## src/rtl/countdown_timer_if.sv

```systemverilog
// Control/status bundle for countdown_timer: one-cycle command pulses, preset
// digits in, registered MM:SS digits and state flags out.
interface countdown_timer_if;
  logic       tick;
  logic       load;
  logic       start;
  logic       pause;
  logic       clear;
  logic [3:0] set_sl;
  logic [3:0] set_sh;
  logic [3:0] set_ml;
  logic [3:0] set_mh;
  logic [3:0] SL;
  logic [3:0] SH;
  logic [3:0] ML;
  logic [3:0] MH;
  logic       running;
  logic       done;
  logic       alarm;

  modport master (
    output tick, load, start, pause, clear,
    output set_sl, set_sh, set_ml, set_mh,
    input  SL, SH, ML, MH, running, done, alarm
  );

  modport slave (
    input  tick, load, start, pause, clear,
    input  set_sl, set_sh, set_ml, set_mh,
    output SL, SH, ML, MH, running, done, alarm
  );
endinterface

```

## src/rtl/countdown_timer.sv

```systemverilog
// MM:SS BCD countdown timer with load/start/pause/clear control and a
// one-cycle alarm pulse when the count reaches 00:00.
module countdown_timer (
  input  logic              clk,
  input  logic              reset,
  countdown_timer_if.slave  bus
);

  typedef enum logic [1:0] {
    ST_IDLE  = 2'd0,
    ST_RUN   = 2'd1,
    ST_PAUSE = 2'd2,
    ST_DONE  = 2'd3
  } state_e;

  state_e     state_q, state_d;
  logic [3:0] sl_q, sl_d;
  logic [3:0] sh_q, sh_d;
  logic [3:0] ml_q, ml_d;
  logic [3:0] mh_q, mh_d;
  logic       running_q, running_d;
  logic       done_q, done_d;
  logic       alarm_q, alarm_d;

  logic       count_nonzero;
  logic [3:0] dec_sl, dec_sh, dec_ml, dec_mh;
  logic       dec_zero;

  function automatic logic [3:0] clamp(input logic [3:0] d, input logic [3:0] lim);
    return (d > lim) ? lim : d;
  endfunction

  assign count_nonzero = (sl_q != '0) || (sh_q != '0) || (ml_q != '0) || (mh_q != '0);

  // One-second decrement with BCD borrow; only used in RUN, where the count is never 00:00.
  always_comb begin
    dec_sl = sl_q;
    dec_sh = sh_q;
    dec_ml = ml_q;
    dec_mh = mh_q;
    if (sl_q != '0) begin
      dec_sl = sl_q - 4'd1;
    end else begin
      dec_sl = 4'd9;
      if (sh_q != '0) begin
        dec_sh = sh_q - 4'd1;
      end else begin
        dec_sh = 4'd5;
        if (ml_q != '0) begin
          dec_ml = ml_q - 4'd1;
        end else begin
          dec_ml = 4'd9;
          dec_mh = mh_q - 4'd1;
        end
      end
    end
    dec_zero = (dec_sl == '0) && (dec_sh == '0) && (dec_ml == '0) && (dec_mh == '0);
  end

  // Priority chain: clear > load > pause > start > tick. Each branch is
  // gated by its legal states so an ignored command falls through.
  always_comb begin
    state_d = state_q;
    sl_d    = sl_q;
    sh_d    = sh_q;
    ml_d    = ml_q;
    mh_d    = mh_q;
    alarm_d = 1'b0;

    if (bus.clear) begin
      state_d = ST_IDLE;
      sl_d    = '0;
      sh_d    = '0;
      ml_d    = '0;
      mh_d    = '0;
    end else if (bus.load && (state_q != ST_RUN)) begin
      state_d = ST_IDLE;
      sl_d    = clamp(bus.set_sl, 4'd9);
      sh_d    = clamp(bus.set_sh, 4'd5);
      ml_d    = clamp(bus.set_ml, 4'd9);
      mh_d    = clamp(bus.set_mh, 4'd9);
    end else if (bus.pause && (state_q == ST_RUN)) begin
      state_d = ST_PAUSE;
    end else if (bus.start && ((state_q == ST_IDLE) || (state_q == ST_PAUSE)) && count_nonzero) begin
      state_d = ST_RUN;
    end else if (bus.tick && (state_q == ST_RUN)) begin
      sl_d = dec_sl;
      sh_d = dec_sh;
      ml_d = dec_ml;
      mh_d = dec_mh;
      if (dec_zero) begin
        state_d = ST_DONE;
        alarm_d = 1'b1;
      end
    end

    running_d = (state_d == ST_RUN);
    done_d    = (state_d == ST_DONE);
  end

  always_ff @(posedge clk or negedge reset) begin
    if (!reset) begin
      state_q   <= ST_IDLE;
      sl_q      <= '0;
      sh_q      <= '0;
      ml_q      <= '0;
      mh_q      <= '0;
      running_q <= 1'b0;
      done_q    <= 1'b0;
      alarm_q   <= 1'b0;
    end else begin
      state_q   <= state_d;
      sl_q      <= sl_d;
      sh_q      <= sh_d;
      ml_q      <= ml_d;
      mh_q      <= mh_d;
      running_q <= running_d;
      done_q    <= done_d;
      alarm_q   <= alarm_d;
    end
  end

  assign bus.SL      = sl_q;
  assign bus.SH      = sh_q;
  assign bus.ML      = ml_q;
  assign bus.MH      = mh_q;
  assign bus.running = running_q;
  assign bus.done    = done_q;
  assign bus.alarm   = alarm_q;

endmodule
```

## src/flat_wrapper.sv

```systemverilog
// flat-port wrapper written by rule: the top's interface ports become plain ports
module countdown_timer_flat 
  (clk, reset, bus_tick, bus_load, bus_start, bus_pause, bus_clear, bus_set_sl, bus_set_sh, bus_set_ml, bus_set_mh, bus_SL, bus_SH, bus_ML, bus_MH, bus_running, bus_done, bus_alarm);
  countdown_timer_if bus_i ();
  input  logic clk;
  input  logic reset;
  input wire logic [$bits(bus_i.tick)-1:0] bus_tick;
  input wire logic [$bits(bus_i.load)-1:0] bus_load;
  input wire logic [$bits(bus_i.start)-1:0] bus_start;
  input wire logic [$bits(bus_i.pause)-1:0] bus_pause;
  input wire logic [$bits(bus_i.clear)-1:0] bus_clear;
  input wire logic [$bits(bus_i.set_sl)-1:0] bus_set_sl;
  input wire logic [$bits(bus_i.set_sh)-1:0] bus_set_sh;
  input wire logic [$bits(bus_i.set_ml)-1:0] bus_set_ml;
  input wire logic [$bits(bus_i.set_mh)-1:0] bus_set_mh;
  output wire logic [$bits(bus_i.SL)-1:0] bus_SL;
  output wire logic [$bits(bus_i.SH)-1:0] bus_SH;
  output wire logic [$bits(bus_i.ML)-1:0] bus_ML;
  output wire logic [$bits(bus_i.MH)-1:0] bus_MH;
  output wire logic [$bits(bus_i.running)-1:0] bus_running;
  output wire logic [$bits(bus_i.done)-1:0] bus_done;
  output wire logic [$bits(bus_i.alarm)-1:0] bus_alarm;
  assign bus_i.tick = bus_tick;
  assign bus_i.load = bus_load;
  assign bus_i.start = bus_start;
  assign bus_i.pause = bus_pause;
  assign bus_i.clear = bus_clear;
  assign bus_i.set_sl = bus_set_sl;
  assign bus_i.set_sh = bus_set_sh;
  assign bus_i.set_ml = bus_set_ml;
  assign bus_i.set_mh = bus_set_mh;
  assign bus_SL = bus_i.SL;
  assign bus_SH = bus_i.SH;
  assign bus_ML = bus_i.ML;
  assign bus_MH = bus_i.MH;
  assign bus_running = bus_i.running;
  assign bus_done = bus_i.done;
  assign bus_alarm = bus_i.alarm;
  countdown_timer u_core (.clk(clk), .reset(reset), .bus(bus_i));
endmodule
```

## config.mk

```make
export PLATFORM = asap7
export DESIGN_NAME = countdown_timer_flat
export DESIGN_NICKNAME = d
export VERILOG_FILES = /design/src/rtl/countdown_timer_if.sv /design/src/rtl/countdown_timer.sv /design/src/flat_wrapper.sv
export SDC_FILE = /design/constraint.sdc
export NUM_CORES = 1
export LEC_CHECK = 0
export BUFFER_PORTS_ARGS = -buffer_cell BUFx4_ASAP7_75t_R
export CAP_MARGIN = 20
export CORE_MARGIN = 3
export CORE_UTILIZATION = 45
export CORNER = WC
export CTS_CLUSTER_SIZE = 16
export DETAILED_ROUTE_END_ITERATION = 8
export PLACE_DENSITY = 0.69
export REMOVE_ABC_BUFFERS = 1
export SYNTH_ARGS = -nofsm -noshare
export SYNTH_HDL_FRONTEND = slang
export SYNTH_SLANG_ARGS = --single-unit
```

## constraint.sdc

```tcl
# times in ps, capacitances in fF
create_clock -name clk -period 480 [get_ports clk]
set_input_delay 72 -clock clk [delete_from_list [all_inputs] [get_ports clk]]
set_output_delay 72 -clock clk [all_outputs]
set_load 2 [all_outputs]
```

## asap7_excerpts/config.mk

```make
# From asap7/config.mk (excerpt)
# The design's config.mk overrides what is set with ?=.
export DONT_USE_CELLS          = *x1p*_ASAP7* *xp*_ASAP7*
export DONT_USE_CELLS          += SDF* ICG*
export MIN_ROUTING_LAYER       ?= M2
export MIN_CLK_ROUTING_LAYER   ?= M4
export MAX_ROUTING_LAYER       ?= M7
```

## asap7_excerpts/tech.lef

```lef
# From asap7/lef/asap7_tech_1x_201209.lef (excerpt)
LAYER M1
  TYPE ROUTING ;
  DIRECTION VERTICAL ;
  PITCH 0.036 ;
  WIDTH 0.018 ;
END M1
LAYER M2
  TYPE ROUTING ;
  DIRECTION HORIZONTAL ;
  WIDTH 0.018 ;
  PITCH 0.045 0.036 ;
END M2
LAYER M3
  TYPE ROUTING ;
  DIRECTION VERTICAL ;
  PITCH 0.036 ;
  WIDTH 0.018 ;
END M3
LAYER M4
  TYPE ROUTING ;
  DIRECTION HORIZONTAL ;
  PITCH 0.048 ;
  WIDTH 0.024 ;
END M4
LAYER M5
  TYPE ROUTING ;
  DIRECTION VERTICAL ;
  PITCH 0.048 ;
  WIDTH 0.024 ;
END M5
LAYER M6
  TYPE ROUTING ;
  DIRECTION HORIZONTAL ;
  PITCH 0.064 ;
  WIDTH 0.032 ;
END M6
LAYER M7
  TYPE ROUTING ;
  DIRECTION VERTICAL ;
  PITCH 0.064 ;
  WIDTH 0.032 ;
  TYPE ROUTING ;
  DIRECTION VERTICAL ;
END M7
# From asap7/lef/asap7sc7p5t_28_R_1x_220121a.lef (excerpt)
SITE asap7sc7p5t
  CLASS CORE ;
  SIZE 0.054 BY 0.270 ;
END asap7sc7p5t
```

## asap7_excerpts/setRC.tcl

```tcl
# From asap7/setRC.tcl (excerpt)
# Resistance in kohm and capacitance in fF, per um of wire. Final timing uses extracted values instead.
set_layer_rc -layer M2 -resistance 4.62311E-02 -capacitance 1.84542E-01
set_layer_rc -layer M3 -resistance 3.63251E-02 -capacitance 1.53955E-01
set_layer_rc -layer M4 -resistance 2.03083E-02 -capacitance 1.89434E-01
set_layer_rc -layer M5 -resistance 1.93005E-02 -capacitance 1.71593E-01
set_layer_rc -layer M6 -resistance 1.18619E-02 -capacitance 1.76146E-01
set_layer_rc -layer M7 -resistance 1.25311E-02 -capacitance 1.47030E-01
set_wire_rc -signal -resistance 3.23151E-02 -capacitance 1.73323E-01
set_wire_rc -clock -resistance 5.13971E-02 -capacitance 1.44549E-01
```

## asap7_excerpts/cells.lib

```liberty
/* An excerpt, not the whole library; the values are those that the flow read. Cells: for some kinds
   of gate, the type with the most total area after synthesis. Some cells of the worst setup path
   after layout are included. Delay tables are given for some arcs of that path. Units and nominal
   conditions, the same in each file, are given once. Everything else is left out. */
/* asap7/lib/NLDM/asap7sc7p5t_AO_RVT_SS_nldm_211120.lib.gz */
library (asap7sc7p5t_AO_RVT_SS_nldm_211120) {
  delay_model : table_lookup;
  capacitive_load_unit (1,ff);
  leakage_power_unit : "1pW";
  time_unit : "1ps";
  voltage_unit : "1V";
  nom_temperature : 100;
  nom_voltage : 0.63;
  operating_conditions (PVT_0P63V_100C) {
    process : 1;
    temperature : 100;
    voltage : 0.63;
  }
  cell (AO21x1_ASAP7_75t_R) {
    area : 0.08748;
    leakage_power () {
      value : 1595.57;
    }
    pin (Y) {
      direction : output;
      function : "(A1 * A2) + (B)";
      max_capacitance : 46.08;
    }
    pin (A1) {
      direction : input;
      capacitance : 0.514506;
    }
    pin (A2) {
      direction : input;
      capacitance : 0.528252;
    }
    pin (B) {
      direction : input;
      capacitance : 0.529141;
    }
  }
}
/* asap7/lib/NLDM/asap7sc7p5t_INVBUF_RVT_SS_nldm_220122.lib.gz */
library (asap7sc7p5t_INVBUF_RVT_SS_nldm_211120) {
  cell (INVx1_ASAP7_75t_R) {
    area : 0.04374;
    leakage_power () {
      value : 707.158;
    }
    pin (Y) {
      direction : output;
      function : "!A";
      max_capacitance : 46.08;
    }
    pin (A) {
      direction : input;
      capacitance : 0.578766;
    }
  }
}
/* asap7/lib/NLDM/asap7sc7p5t_OA_RVT_SS_nldm_211120.lib.gz */
library (asap7sc7p5t_OA_RVT_SS_nldm_211120) {
  lu_table_template (delay_template_7x7_x1) {
    variable_1 : input_net_transition;
    variable_2 : total_output_net_capacitance;
  }
  cell (OA21x2_ASAP7_75t_R) {
    area : 0.10206;
    leakage_power () {
      value : 2495.68;
    }
    pin (Y) {
      direction : output;
      function : "(A1 * B) + (A2 * B)";
      max_capacitance : 92.16;
      timing () {
        related_pin : "A1";
        timing_sense : positive_unate;
        timing_type : combinational;
        cell_rise (delay_template_7x7_x1) {
          index_1 ("5, 10, 20, 40, 80, 160, 320");
          index_2 ("1.44, 2.88, 5.76, 11.52, 23.04, 46.08, 92.16");
          values ( \
            "30.1973, 35.9995, 46.1266, 65.0827, 102.224, 176.124, 323.655", \
            "31.7284, 37.5386, 47.669, 66.6202, 103.766, 177.669, 325.215", \
            "35.1807, 40.9632, 51.1013, 70.0567, 107.191, 181.087, 328.617", \
            "41.7221, 47.4843, 57.5448, 76.5011, 113.65, 187.568, 335.124", \
            "52.1148, 57.9889, 68.2096, 87.2238, 124.394, 198.317, 345.894", \
            "66.5878, 72.7347, 82.9906, 102.009, 139.286, 213.206, 360.793", \
            "86.1749, 92.9303, 103.567, 122.737, 159.909, 234.004, 381.746" \
          );
        }
      }
    }
    pin (A1) {
      direction : input;
      capacitance : 0.513005;
    }
    pin (A2) {
      direction : input;
      capacitance : 0.542924;
    }
    pin (B) {
      direction : input;
      capacitance : 0.531608;
    }
  }
}
/* asap7/lib/NLDM/asap7sc7p5t_SEQ_RVT_SS_nldm_220123.lib */
library (asap7sc7p5t_SEQ_RVT_SS_nldm_220123) {
  lu_table_template (delay_template_7x7) {
    variable_1 : input_net_transition;
    variable_2 : total_output_net_capacitance;
  }
  cell (DFFASRHQNx1_ASAP7_75t_R) {
    area : 0.37908;
    leakage_power () {
      value : 4004.39;
    }
    pin (QN) {
      direction : output;
      function : "IQN";
      max_capacitance : 46.08;
      timing () {
        related_pin : "CLK";
        timing_sense : non_unate;
        timing_type : rising_edge;
        cell_rise (delay_template_7x7) {
          index_1 ("5, 10, 20, 40, 80, 160, 320");
          index_2 ("0.72, 1.44, 2.88, 5.76, 11.52, 23.04, 46.08");
          values ( \
            "75.4111, 83.5419, 97.0244, 119.339, 158.132, 232.379, 380.235", \
            "77.2531, 85.3986, 98.8772, 121.191, 159.987, 234.236, 382.081", \
            "80.9714, 89.1247, 102.605, 124.919, 163.711, 237.961, 385.814", \
            "87.9139, 96.0466, 109.524, 131.846, 170.7, 245.036, 392.446", \
            "98.813, 106.946, 120.426, 142.748, 181.592, 255.913, 403.476", \
            "114.235, 122.371, 135.837, 158.144, 196.988, 271.286, 418.959", \
            "135.732, 143.872, 157.338, 179.663, 218.5, 292.651, 440.443" \
          );
        }
      }
    }
    pin (CLK) {
      direction : input;
      capacitance : 0.433982;
    }
    pin (D) {
      direction : input;
      capacitance : 0.527811;
    }
    pin (RESETN) {
      direction : input;
      capacitance : 0.704025;
    }
    pin (SETN) {
      direction : input;
      capacitance : 1.02641;
    }
    ff (IQN,IQNN) {
      clear : "!SETN";
      clocked_on : "CLK";
      next_state : "!D";
      preset : "!RESETN";
    }
  }
}
/* asap7/lib/NLDM/asap7sc7p5t_SIMPLE_RVT_SS_nldm_211120.lib.gz */
library (asap7sc7p5t_SIMPLE_RVT_SS_nldm_211120) {
  lu_table_template (delay_template_7x7_x1) {
    variable_1 : input_net_transition;
    variable_2 : total_output_net_capacitance;
  }
  cell (AND4x1_ASAP7_75t_R) {
    area : 0.10206;
    leakage_power () {
      value : 1383.4;
    }
    pin (Y) {
      direction : output;
      function : "(A * B * C * D)";
      max_capacitance : 46.08;
      timing () {
        related_pin : "B";
        timing_sense : positive_unate;
        timing_type : combinational;
        cell_rise (delay_template_7x7_x1) {
          index_1 ("5, 10, 20, 40, 80, 160, 320");
          index_2 ("0.72, 1.44, 2.88, 5.76, 11.52, 23.04, 46.08");
          values ( \
            "41.2075, 47.7128, 58.716, 78.2764, 115.579, 189.352, 336.595", \
            "42.3584, 48.8892, 59.8913, 79.4636, 116.759, 190.543, 337.783", \
            "44.5637, 51.158, 62.1317, 81.7258, 119.025, 192.821, 340.045", \
            "49.3543, 55.7968, 66.75, 86.3224, 123.52, 197.304, 344.544", \
            "57.5649, 64.2542, 75.4826, 95.1994, 132.571, 206.376, 353.638", \
            "70.1957, 77.0123, 88.434, 108.48, 146.364, 220.27, 367.512", \
            "89.2526, 96.5832, 108.334, 128.777, 166.628, 241.102, 388.857" \
          );
        }
      }
    }
    pin (A) {
      direction : input;
      capacitance : 0.553061;
    }
    pin (B) {
      direction : input;
      capacitance : 0.510941;
    }
    pin (C) {
      direction : input;
      capacitance : 0.507309;
    }
    pin (D) {
      direction : input;
      capacitance : 0.526481;
    }
  }
}
```

Word level (Yosys, flattened, before mapping)
Index checks and enable logic that the tools add are counted.
W data, S select, Z words.

word-level totals
  bits of input ports = 23
  word-level logic and storage cells = 91
  register bits = 21
  output and inout port bits = 19

operators by class
  reduce and logical (&&, ||, !) cells = 23
  multiplexer cells = 45
  order comparisons = 4
  add/sub/neg operators = 4
  eq/ne operators = 7

operators by type and width
  operator               count
  $mux W4                33
  $logic_not A4 Y1       4
  $reduce_bool A4 Y1     4
  $sub A4 B1 Y4 const B  4
  $gt A4 B4 Y1 const B   3
  $mux W2                6
  $logic_and A1 B1 Y1    8
  $mux W1                6
  $ne A3 B2 Y1 const B   2
  $eq A2 B1 Y1 const B   2
  $eq A2 B2 Y1 const B   2
  $gt A4 B3 Y1 const B   1
  $logic_or A1 B1 Y1     4
  $reduce_and A3 Y1      1
  $reduce_bool A3 Y1     1
  $logic_not A2 Y1       1
  $ne A2 B1 Y1 const B   1

Longest topological paths before layout
  depth after elaboration = 14
  mapped depth = 8
  depth with buffers taken out = 5

Least setup slack after synthesis
No wires, ideal clock.

  kind = flip-flop to flip-flop
  from = register u_core.sl_q[2] (netlist: u_core.bus.SL[2])
  to = register u_core.done_q (netlist: u_core.bus.done)
  arrival time = 409.1 ps
  data required time = 447.0 ps
  stages on the path, launching flop included = 8
  path buffers = 2
  library setup time = 33.0 ps
  slack = 37.9 ps
  period minus slack after synthesis = 442.1 ps
  cells stage by stage = DFFASRHQNx1 -> AND4x1 -> BUFx3 -> AND3x1 -> OA22x2 -> AND4x1 -> OA211x2 -> BUFx3

on the way
  cells in the longest elaborated chain, start to end = 13
  elaborated cells between the ends (all ways) = 24
  classes of those cells = add/sub (1); eq/ne (1); mux (10); reduce/logical (12)

ends and longest elaborated chain
  element                                                     RTL line                                                             RTL
  start: declaration                                          countdown_timer.sv:17                                                logic [3:0] sl_q, sl_d;
  start signal: assignment                                    countdown_timer.sv:113                                               sl_q <= sl_d;
  $sub A4 B1 Y4 / $reduce_bool A4 Y1 (equally long branches)  countdown_timer.sv:42, countdown_timer.sv:33, countdown_timer.sv:41
  $mux W4                                                     countdown_timer.sv:41                                                if (sl_q != '0) begin
  $logic_not A4 Y1                                            countdown_timer.sv:57                                                dec_zero = (dec_sl == '0) && (dec_sh == '0) && (dec_ml == '0) && (dec_mh == '0);
  $logic_and A1 B1 Y1 (3 in series)                           countdown_timer.sv:57
  $mux W2                                                     countdown_timer.sv:91                                                if (dec_zero) begin
  $mux W2                                                     countdown_timer.sv:86                                                end else if (bus.tick && (state_q == ST_RUN)) begin
  $mux W2 *                                                   countdown_timer.sv:84                                                end else if (bus.start && ((state_q == ST_IDLE) || (state_q == ST_PAUSE)) && count_nonzero) begin
  $mux W2 *                                                   countdown_timer.sv:82                                                end else if (bus.pause && (state_q == ST_RUN)) begin
  $mux W2 *                                                   countdown_timer.sv:76                                                end else if (bus.load && (state_q != ST_RUN)) begin
  $mux W2 *                                                   countdown_timer.sv:70                                                if (bus.clear) begin
  $eq A2 B2 Y1 *                                              countdown_timer.sv:98                                                done_d = (state_d == ST_DONE);
  named net u_core.done_d                                     countdown_timer.sv:22                                                logic done_q, done_d;
  end signal: assignment                                      countdown_timer.sv:118                                               done_q <= done_d;
  end: declaration                                            countdown_timer.sv:22

Mark *: on every way through the listed nets, which the timed path passes. The rest lies on a longest branch.
A chain may end at the register's enable or synchronous reset.

Worst setup path in the final report
  from = register u_core.sl_q[3] (netlist: u_core.bus.SL[3])
  to = register u_core.mh_q[3] (netlist: u_core.bus.MH[3])

on the way
  cells in the longest elaborated chain, start to end = 7
  elaborated cells between the ends (all ways) = 13
  classes of those cells = eq/ne (1); mux (6); reduce/logical (6)

ends and longest elaborated chain
  element                                                RTL line                                      RTL
  $reduce_bool A4 Y1 *                                   countdown_timer.sv:33, countdown_timer.sv:41
  $mux W4 / $logic_or A1 B1 Y1 (equally long branches)   countdown_timer.sv:41, countdown_timer.sv:33
  $mux W4 / $logic_or A1 B1 Y1 (equally long branches)   countdown_timer.sv:86, countdown_timer.sv:33
  $mux W4 / $logic_or A1 B1 Y1 (equally long branches)   countdown_timer.sv:84, countdown_timer.sv:33
  $mux W4 / $logic_and A1 B1 Y1 (equally long branches)  countdown_timer.sv:82, countdown_timer.sv:84
  $mux W4 / $ne A3 B2 Y1 (equally long branches)         -
  $mux W4 / $reduce_and A3 Y1 (equally long branches)    -
  end signal: assignment                                 countdown_timer.sv:116                        mh_q <= mh_d;
  end: declaration                                       countdown_timer.sv:20                         logic [3:0] mh_q, mh_d;

Mark *: on every way between the ends. The rest lies on a longest branch, timed or not. The select of a mux whose other input is x is not followed.

Use of the excerpt's cells after synthesis
cells by type
  cell              count  total area (µm²)
  DFFASRHQNx1       21     7.961
  OA21x2            22     2.245
  AND4x1            14     1.429
  INVx1             32     1.400
  AO21x1            14     1.225
  other types (22)  100    10.745
  all cells         203    25.005

Slew, load and delay along the final worst setup path
Extracted parasitics: loads include the wires, and delays are computed at the effective capacitance, not at the whole load.

start of the path
  kind = flip-flop to flip-flop
  clock arrival at the launching flip-flop = 69.2 ps

arc by arc
  cell         arc        transitions   input wire delay (ps)  slew at the input (ps)  load (fF)  arc delay (ps)  arrival at the output (ps)
  DFFASRHQNx1  CLK to QN  rise to rise  0.0                    54.3                    1.19       97.1            166.3
  AND4x1       D to Y     rise to rise  0.1                    37.1                    9.10       106.7           273.1
  AND4x1       B to Y     rise to rise  2.4                    144.8                   3.44       89.7            365.2
  AND4x1       D to Y     rise to rise  0.4                    63.8                    0.55       51.4            417.0
  OA21x2       A1 to Y    rise to rise  0.0                    23.0                    0.60       32.8            449.8
  OA21x2       A2 to Y    rise to rise  0.0                    16.2                    0.56       29.7            479.5

at the end point
  arrival time = 479.5 ps
  data required time = 527.0 ps
  slack = 47.5 ps

==> results.md <==
* Post-synthesis cell type count at 27
* Setup CP Type: reg2reg
* Last weighted congestion value of the routability-driven placer at between 0.5 and 0.6
* Detailed router's first-iteration violation count at 76
* Mean Syn Cell Area at between 0.1 and 0.15 um2
* Sum of buffers and inverters on the critical path at 0
* Total congestion overflow after global routing at 0
* Max clock buf depth at 2
* Worst Setup Start Kind: flip-flop
* Later-pin clock latency in the skew report at roughly 71 ps
* Maximum number of pins on one net before global-route repair at 22
* Critical path peak fanout at 12
* Post-Syn Instances at 203
* Standby leakage power at ~360 nW
* Number of placement rows at 26
* Clock sinks at 21
* Fraction of the cycle the final worst path needs at about 90%
* CTS tree: done
* Number of buffers inserted by post-CTS setup repair at 0
* IO Port Bufs at 41
* Worst Skew at 7.894 ps
* Detail-routed net length per standard cell at around 2.1 um
* Worst-Margin Slew at 152.4 ps
* Max-cap violations at 0
* Setup violators final at 0
* Crit-path slowest cell: AND4x1_ASAP7_75t_R
* Count of unresolved DRC violations after routing at 0
* Nature of the critical path endpoint: flip-flop
* Number of iterations in the first detailed-routing pass at 2
* Hold Vio Cnt, Final at 0
* Hold crit path type: in2reg
* CTS buffer count at 3
* H-Tree Level Count at 1
* Unrepaired setup endpoints after global routing: false
* Total count of max-transition violations in the final report at 0
* Top-level port count at between 40 and 50
* Count of nets after finishing at roughly 290
* Antenna-violating nets left at 0
* Share of final-layout standard cells stronger than drive strength 1 at between 30% and 40%
* Clk pin slew, worst setup/hold paths at 54 ps
* X dimension of the die at 13.45 um
* Required time of the critical path at roughly 530 ps
* Number of register bits inferred by synthesis at 21
* Overall die area at about 180 um2
* Chip Height at 13.45 um
* Wire length of the first global-routing pass at 1.004 mm
* Final WL at 648 um
* Number of vias per cell after detailed routing at roughly 6.6
* Number of global-route vias before repair at roughly 2k
* FF-to-FF setup slack at between 40 and 50 ps
* Commonest non-fill, non-tap cell in the layout: BUFx4_ASAP7_75t_R
* Core box area at between 50 and 60 um2
* Peak ir drop on the vdd network at 1010 uV
* Top library cells by usage in the layout, fill and taps aside: BUFx4_ASAP7_75t_R, INVx1_ASAP7_75t_R, OA21x2_ASAP7_75t_R
* Yosys Warn Count at 1
* Final HPWL from detailed placement at 527 um
* Power Total at about 0.00012 W
* Register area share after synthesis at a little under a third
* Max frequency at between 2000 and 2500 MHz
* Relative area change from synthesis to final layout at 25.83%
* Tightest slew margin relative to the limit at 52.38%
* Root Driver: BUFx2_ASAP7_75t_R
* Signal arrival time at the worst endpoint at between 400 and 500 ps
* Overall global routing resource usage at between 4 and 5%
* Initial core utilization at about half
* Via count at just over 2k
* Critical path's top delay family: simple AND/OR/NAND/NOR gates
* CTS-repair resized insts at 0
* Result of the run: finished, final reports clean
* Stage delay of the slowest cell on the critical path at ~110 ps
* Crit-path most repeated cell: AND4x1_ASAP7_75t_R
* Critical path cell sequence: AND4x1 > AND4x1 > AND4x1 > OA21x2 > OA21x2
* Combined area of all synthesized cells at approximately 25 um2
* Post-route minimum period at 432.5 ps
* Inserted Diodes at 0
* Summed negative setup slack over all endpoints at 0 ps
* Total power density per cell area at around 3700 mW/mm2
## where the power goes
part           total (W)  internal (W)  switching (W)
Combinational  0.0000651     0.0000340      0.0000307
Clock          0.0000190    0.00000662      0.0000124
Sequential     0.0000337     0.0000298     0.00000390
Total           0.000118     0.0000704      0.0000471
## metrics by stage
stage | setup WS [ps] | instance area, um2 | utilization, % | std cells | hold slack, ps
detailed placement | 56.68 | 31.10 | 59.88 | 311 | 93.18
CTS | 49.84 | 31.46 | 60.58 | 316 | 17.56
global placement | 54.02 | 31.10 | 59.88 | 311 | 92.37
finish | 47.51 | 31.46 | 60.58 | 316 | 18.03
floorplan | 32.66 | 24.52 | - | 207 | 43.75
global route | 32.11 | 31.46 | 60.58 | 316 | 12.46
## cells by family after synthesis
kind of cell | Yosys count | share of synthesized area, %
AOI/OAI and AO/OA | 64 | 29.15
and+or+nand+nor | 63 | 23.97
buffers and inverters | 48 | 11.02
DFF | 21 | 31.84
xor gates and xnor gates | 6 | 3.848
other | 1 | 0.1749
## worst reg2reg max path: stages (launching register included)
cell and delay [ps]:
DFFASRHQNx1_ASAP7_75t_R 97, AND4x1_ASAP7_75t_R 107, AND4x1_ASAP7_75t_R 92, AND4x1_ASAP7_75t_R 52
OA21x2_ASAP7_75t_R 33, OA21x2_ASAP7_75t_R 30
## sequential cells by signal (all words and copies together) (netlist names)
signal / flops
u_core.bus.SH: 4
u_core.bus.MH: 4
u_core.bus.alarm: 1
u_core.bus.SL: 4
u_core.state_q: 2
u_core.bus.done: 1
u_core.bus.running: 1
u_core.bus.ML: 4
## synthesized netlist by cell type (all sizes together)
master     instances  share of area (%)
OA21              22                9.0
OAI22              3                1.7
OA211              6                2.8
TIEHI              1               0.17
AO33               1               0.58
XNOR2              6                3.8
INV               32                5.6
OA22               1               0.58
AND2              11                3.8
OR3                8                2.8
AOI21              3                1.4
AND4              14                5.7
OAI21              5                2.3
BUF               16                5.4
AO21              14                4.9
AOI211             7                4.9
AND5               3                1.4
NOR2               2               0.70
AND3              13                4.6
NAND2              8                2.8
AO32               2               0.93
OR4                2               0.82
DFFASRHQN         21                 32
NAND3              2                1.3
## worst paths after layout
path                                              start                           end  cells after the start
max                        u_core.bus.SL[3]$_DFFE_PN0P_  u_core.bus.MH[3]$_DFFE_PN0P_                      5
min                                           bus_clear  u_core.bus.SH[3]$_DFFE_PN0P_                      2
max reg2reg                u_core.bus.SL[3]$_DFFE_PN0P_  u_core.bus.MH[3]$_DFFE_PN0P_                      5
min reg2reg                u_core.bus.SH[3]$_DFFE_PN0P_  u_core.bus.SH[3]$_DFFE_PN0P_                      1
max in group asynchronous                         reset  u_core.bus.ML[1]$_DFFE_PN0P_                      2
min in group asynchronous                         reset   u_core.state_q[0]$_DFF_PN0_                      2
## what timing repair did
| item | in CTS | in global routing |
|---|---|---|
| endpoints found under the setup margin | 0 | 0 |
| hold buffers | 1 | 0 |
| endpoints found under the hold margin | 1 | 0 |
## per-layer routing
metal	vias up	routed length [um]	track usage (%)	part of all wire [%]
M2	1113	224	8.853	35
M6	0	0	0	0
M5	0	32	1.761	4.9
M1	812	-	-	-
M3	122	283	8.001	44
M4	29	108	2.634	17
M7	-	0	0	0
## layout make-up
class	count	area [um2]
Fill cell	311	20.47
Multi-Input combinational cell	133	14.24
Sequential cell	21	7.961
Timing Repair Buffer	53	5.132
Tap cell	52	1.516
Inverter	32	1.400
Tie cell	21	0.9185
Clock buffer	4	0.2916
Power figures use the tool's default switching activity.
